`config.mk`:
```
export PLATFORM = ihp-sg13g2
export DESIGN_NAME = mod_count_ctrl
export DESIGN_NICKNAME = d
export VERILOG_FILES = /design/src/rtl/mod_count_pkg.sv /design/src/rtl/mod_count_ctrl_btn_edge.sv /design/src/rtl/mod_count_ctrl.sv
export SDC_FILE = /design/constraint.sdc
export NUM_CORES = 1
export LEC_CHECK = 0
export BUFFER_PORTS_ARGS = -buffer_cell sg13g2_buf_1
export CAP_MARGIN = 20
export CORE_MARGIN = 20
export CORE_UTILIZATION = 35
export DETAILED_ROUTE_END_ITERATION = 16
export SLEW_MARGIN = 20
export SYNTH_ARGS = -nofsm -noshare
export SYNTH_HDL_FRONTEND = slang
export SYNTH_SLANG_ARGS = --single-unit
```
`constraint.sdc`:
```
create_clock -name clk -period 1.04 [get_ports clk]
set_input_delay 0.208 -clock clk [delete_from_list [all_inputs] [get_ports clk]]
set_output_delay 0.208 -clock clk [all_outputs]
set_load 0.1 [all_outputs]
```
`src/rtl/mod_count_pkg.sv`:
```
// Shared types and constants for the modulo-N count controller.
// MOD_COUNT_DEBOUNCE_EN (in btn_edge) enables the button debouncer that uses DEBOUNCE_CYC.
package mod_count_pkg;

  typedef enum logic [1:0] {
    IDLE  = 2'd0,
    RUN   = 2'd1,
    PAUSE = 2'd2
  } state_e;

  localparam int DEBOUNCE_CYC = 16;
  localparam int DB_W         = 5;

  localparam int START   = 0;
  localparam int STOP    = 1;
  localparam int STEP    = 2;
  localparam int CLEAR   = 3;
  localparam int NUM_BTN = 4;

endpackage

```
`src/rtl/mod_count_ctrl_btn_edge.sv`:
```
// Button conditioner: 2-flop synchroniser, optional debouncer, rising-edge detector.
// Debouncer present only when MOD_COUNT_DEBOUNCE_EN is defined.
module btn_edge
  import mod_count_pkg::*;
(
  input  logic clk,
  input  logic reset,
  input  logic btn_i,
  output logic rise_o
);

  logic sync1_q, sync2_q, prev_q;
  logic level;

  // Reset to the "pressed" level so a button held through reset release never
  // looks like a fresh press; a real edge needs the button to be seen low first.
  always_ff @(posedge clk or posedge reset) begin
    if (reset) begin
      sync1_q <= 1'b1;
      sync2_q <= 1'b1;
    end else begin
      sync1_q <= btn_i;
      sync2_q <= sync1_q;
    end
  end

`ifdef MOD_COUNT_DEBOUNCE_EN
  localparam logic [DB_W-1:0] DB_LOAD = DB_W'(DEBOUNCE_CYC - 1);

  logic            stable_q;
  logic [DB_W-1:0] db_cnt_q;

  always_ff @(posedge clk or posedge reset) begin
    if (reset) begin
      stable_q <= 1'b1;
      db_cnt_q <= DB_LOAD;
    end else if (sync2_q == stable_q) begin
      db_cnt_q <= DB_LOAD;
    end else if (db_cnt_q == '0) begin
      stable_q <= sync2_q;
      db_cnt_q <= DB_LOAD;
    end else begin
      db_cnt_q <= db_cnt_q - 1'b1;
    end
  end

  assign level = stable_q;
`else
  assign level = sync2_q;
`endif

  always_ff @(posedge clk or posedge reset) begin
    if (reset) prev_q <= 1'b1;
    else       prev_q <= level;
  end

  assign rise_o = level & ~prev_q;

endmodule

```
`src/rtl/mod_count_ctrl.sv`:
```
// Button-driven FSM sequencing a prescaled modulo-N counter with wrap pulse/toggle.
// MOD_COUNT_DEBOUNCE_EN adds a debouncer inside each btn_edge instance.
module mod_count_ctrl
  import mod_count_pkg::*;
#(
  parameter int WIDTH    = 3,
  parameter int PRESCALE = 4,
  parameter int PS_W     = 8
) (
  input  logic             clk,
  input  logic             reset,
  input  logic             btn_start,
  input  logic             btn_stop,
  input  logic             btn_step,
  input  logic             btn_clear,
  input  logic [WIDTH-1:0] mod_val,
  output logic [WIDTH-1:0] count,
  output logic             wrap_pulse,
  output logic             wrap_toggle,
  output logic             running,
  output logic             paused
);

  localparam logic [PS_W-1:0]  PS_LAST = PS_W'(PRESCALE - 1);
  localparam logic [PS_W-1:0]  PS_ONE  = 1;
  localparam logic [WIDTH-1:0] CNT_ONE = 1;

  logic [NUM_BTN-1:0] btn_lvl, btn_ev;

  assign btn_lvl[START] = btn_start;
  assign btn_lvl[STOP]  = btn_stop;
  assign btn_lvl[STEP]  = btn_step;
  assign btn_lvl[CLEAR] = btn_clear;

  for (genvar i = 0; i < NUM_BTN; i++) begin : g_btn
    btn_edge u_btn_edge (
      .clk    (clk),
      .reset  (reset),
      .btn_i  (btn_lvl[i]),
      .rise_o (btn_ev[i])
    );
  end

  state_e           state_q;
  logic [WIDTH-1:0] count_q, mod_q;
  logic [PS_W-1:0]  ps_q;
  logic             wrap_pulse_q, wrap_toggle_q;

  logic             tick;
  logic             wrap_d;
  logic [WIDTH-1:0] mod_m1;
  logic [WIDTH-1:0] count_d;

  // mod_q==0 gives mod_m1 == all-ones, i.e. the natural full-range wrap.
  always_comb begin
    tick    = 1'b0;
    mod_m1  = mod_q - CNT_ONE;
    wrap_d  = (count_q == mod_m1);
    count_d = wrap_d ? '0 : count_q + CNT_ONE;
    case (state_q)
      RUN:     tick = !btn_ev[STOP] && (ps_q == PS_LAST);
      PAUSE:   tick = !btn_ev[STOP] && !btn_ev[START] && btn_ev[STEP];
      default: tick = 1'b0;
    endcase
  end

  always_ff @(posedge clk or posedge reset) begin
    if (reset) begin
      state_q       <= IDLE;
      count_q       <= '0;
      mod_q         <= '0;
      ps_q          <= '0;
      wrap_pulse_q  <= 1'b0;
      wrap_toggle_q <= 1'b0;
    end else begin
      wrap_pulse_q <= 1'b0;
      if (btn_ev[CLEAR]) begin
        state_q <= IDLE;
        count_q <= '0;
        ps_q    <= '0;
      end else begin
        case (state_q)
          IDLE: begin
            if (!btn_ev[STOP] && btn_ev[START]) begin
              state_q <= RUN;
              mod_q   <= mod_val;
              ps_q    <= '0;
            end
          end
          RUN: begin
            if (btn_ev[STOP]) state_q <= PAUSE;
            else              ps_q    <= (ps_q == PS_LAST) ? '0 : ps_q + PS_ONE;
          end
          PAUSE: begin
            if (!btn_ev[STOP] && btn_ev[START]) state_q <= RUN;
          end
          default: state_q <= IDLE;
        endcase
        if (tick) begin
          count_q <= count_d;
          if (wrap_d) begin
            wrap_pulse_q  <= 1'b1;
            wrap_toggle_q <= ~wrap_toggle_q;
          end
        end
      end
    end
  end

  assign count       = count_q;
  assign wrap_pulse  = wrap_pulse_q;
  assign wrap_toggle = wrap_toggle_q;
  assign running     = (state_q == RUN);
  assign paused      = (state_q == PAUSE);

endmodule
```
==> reports/summary.txt <==
capture point of the worst path = ps_q[6]
DP Cell Count = 169
fillers = 391
RSZ-0062 raised after global routing = yes
gr ovfl total = 0
Worst EP required = 1.13 ns
row count = 21
crit path capture type = flip-flop
Skew-Pair Late Insertion Delay = 0.22 ns
Worst Tran Pin Value = 0.283 ns
drt wl/cell = 21.5 um
Slew Viols, Final = 0
worst slack, placed = -0.105 ns
antenna diode count = 0
Total Power = 2.67 mW
fin crit share = 103%
Clock Pin Slew Worst Setup and Hold Paths = 0.04 ns
Mean Syn Cell Area = 19.5 um^2
Starting Density = 37.0%
Leak = 233 nW
Max IR drop VDD = 10.4 mV
area of the multi-input gates = 925 um^2
Vias = 1040
R2R Path End = ps_q[6]
largest net degree at the start of global routing = 9
n_taps = 0
Detail Placement HPWL = 2920 um
Final Cell Area = 3160 um^2
endpoints failing setup = 3
f_max = 0.933 GHz
vias in the first global route = 1050
Yosys reg bits = 30
Cell Pwr Density = 845 nW/um^2
Top FF cell, synth = dfrbpq_1
clock sinks = 30
share of cells above drive strength 1 = 24.0%
routed vias/inst = 5.42
hold buffers post-CTS = 0
Arr. time, crit path = 1.17 ns
CP Launch Type = flip-flop
Hold Violations, Final = 0
Setup Skew = 0.00812 ns
synth unique cells = 28
CTS tree = done
fin cells = 192
core area = 6630 um^2
CTS buffer count = 9
DRT iter0 DRCs = 47
Post-Synthesis Cells = 126
Synth Warn # = 1
pins over their fanout limit = 0
Routed WL = 4120 um
worst reg2reg path startpoint = g_btn[0].u_btn_edge.level
failing checks = setup timing
I/O pin count = 16
Die H = 124 um
Hold Crit Class = input port to flip-flop
Final Worst Setup Slack = -0.0323 ns
residual DRC count = 0
width of the die = 124 um
Cell Area, Synth = 2450 um^2
1st-pass router iterations = 4
first-pass GRT wire length = 6540 um
Die ar. = 15300 um^2
max-cap violations = 0
worst rel slew slack = 88.7%
register area share after synthesis = 60.0%
port bufs = 15
initial antenna violation count = 0
critical path class = flip-flop to flip-flop
CTS H-tree lvls = 3
R2R Setup Slk = -0.03 ns
Synth Net Count = 135
area grow syn2layout = 28.9%
Placed Area = 2820 um^2
RePlAce Congestion = 0.492
Max Buffers Root-to-Sink = 2
Worst Setup SP = g_btn[0].u_btn_edge.level
R2R depth = 7
final cell utilization of the core = 47.7%
post-route ant nets = 0
register area = 1480 um^2
CTS root buffer = buf_4
crit path max fanout = 3
outcome = finished with violations
final net count = 196
Total Routing Usage GR = 3.89%
fin crit period = 1.07 ns
[layer usage]
metal | wire, um | vias to the layer above | GRT usage (%)
Metal1 | - | 584 | -
Metal2 | 2460 | 444 | 10.8
Metal3 | 1600 | 12 | 5.39
Metal4 | 57 | 0 | 0.0912
Metal5 | 0 | - | 0
[state kept, by name (all words and copies together), names as in the netlist]
name	count
ps_q	8
g_btn.u_btn_edge.level	4
g_btn.u_btn_edge.prev_q	4
g_btn.u_btn_edge.sync1_q	4
count	3
mod_q	3
state_q	2
wrap_pulse	1
wrap_toggle	1
[final cells by class]
| cell class | instances | area share, % |
|---|---|---|
| Multi-Input combinational cell | 81 | 29.3 |
| Inverter | 14 | 2.81 |
| Sequential cell | 30 | 46.8 |
| Timing Repair Buffer | 51 | 15.5 |
| Clock buffer | 14 | 5.28 |
| Clock inverter | 2 | 0.344 |
[kinds of logic (layout without fill, tap and decap cells)]
kind of cell           after synthesis  count (layout)  share of synthesized area, %
AND/OR/NAND/NOR                     49              49                          21.3
flip-flops                          30              30                          60.0
buffers and inverters               15              81                          3.70
multiplexers                         4               4                          2.96
XOR/XNOR                             5               5                          2.96
AO/OA/AOI/OAI                       23              23                          9.10
[synth_stat cells (3+ instances only)]
cell type | n | area (um^2)
a21oi_1 | 9 | 81.6
dfrbpq_1 | 30 | 1470
nor2b_1 | 4 | 36.3
nor3_1 | 5 | 45.4
nand2b_1 | 3 | 27.2
nor2_1 | 5 | 36.3
o21ai_1 | 11 | 99.8
and2_1 | 4 | 36.3
inv_1 | 14 | 76.2
or3_1 | 5 | 63.5
nand3b_1 | 3 | 38.1
nand2_1 | 6 | 43.5
mux2_1 | 4 | 72.6
xnor2_1 | 3 | 43.5
nor2b_2 | 3 | 38.1
[repair_timing]
| item | CTS | global route |
|---|---|---|
| setup buffers | 6 | 4 |
| pin swaps | 7 | 7 |
| gates resized for setup | 6 | 12 |
| setup endpoints to repair | 10 | 18 |
[worst min path at each step]
stage                                            from                     endpoint  slack (ns)  cells past startpoint
final                                       btn_clear  g_btn[3].u_btn_edge.sync1_q        0.09                      2
after global routing                         btn_step  g_btn[2].u_btn_edge.sync1_q        0.06                      2
after CTS                                   btn_clear  g_btn[3].u_btn_edge.sync1_q        0.08                      2
after detailed placement  g_btn[1].u_btn_edge.sync1_q    g_btn[1].u_btn_edge.level        0.18                      0
after global placement    g_btn[1].u_btn_edge.sync1_q    g_btn[1].u_btn_edge.level        0.19                      0
after floorplan           g_btn[0].u_btn_edge.sync1_q    g_btn[0].u_btn_edge.level        0.18                      0
[metrics by stage]
stage / setup TNS (ns) / hold slack [ns]
floorplan: -1.17 / 0.184
global placement: -0.155 / 0.186
detailed placement: -0.397 / 0.185
CTS: -0.108 / 0.0795
global route: -0.854 / 0.0592
finish: -0.0884 / 0.0867
[worst max-delay path, cell delays in order (launching register included)]
cell	delay [ns]
dfrbpq_1	0.18
nand2b_2	0.11
a221oi_1	0.20
buf_1	0.12
o21ai_1	0.10
buf_1	0.10
xnor2_1	0.09
nor2_1	0.06
[power breakdown]
group,total [mW],internal [mW],switching [mW]
clock,0.671,0.375,0.296
combinational,0.314,0.140,0.174
sequential,1.69,1.65,0.0369
[placed cells by master (no fill, tap or decap), types with 2 or more instances in the layout]
cell type  Yosys  layout
buf_1          0      40
dfrbpq_1      30      25
inv_1         14      15
o21ai_1       11      11
buf_4          1      11
buf_2          0      10
a21oi_1        9       9
nand2_1        6       6
or3_1          5       5
dfrbpq_2       0       5
nor2b_2        3       4
mux2_1         4       4
nor2_1         5       4
and2_1         4       4
nand2b_2       1       3
nand3b_1       3       3
nor2b_1        4       3
xnor2_1        3       3
nor3_2         1       3
nor3_1         5       3
buf_8          0       3
or2_1          2       2
nor4_2         2       2
xor2_1         2       2
a221oi_1       2       2
(Power assumes the default switching activity.)
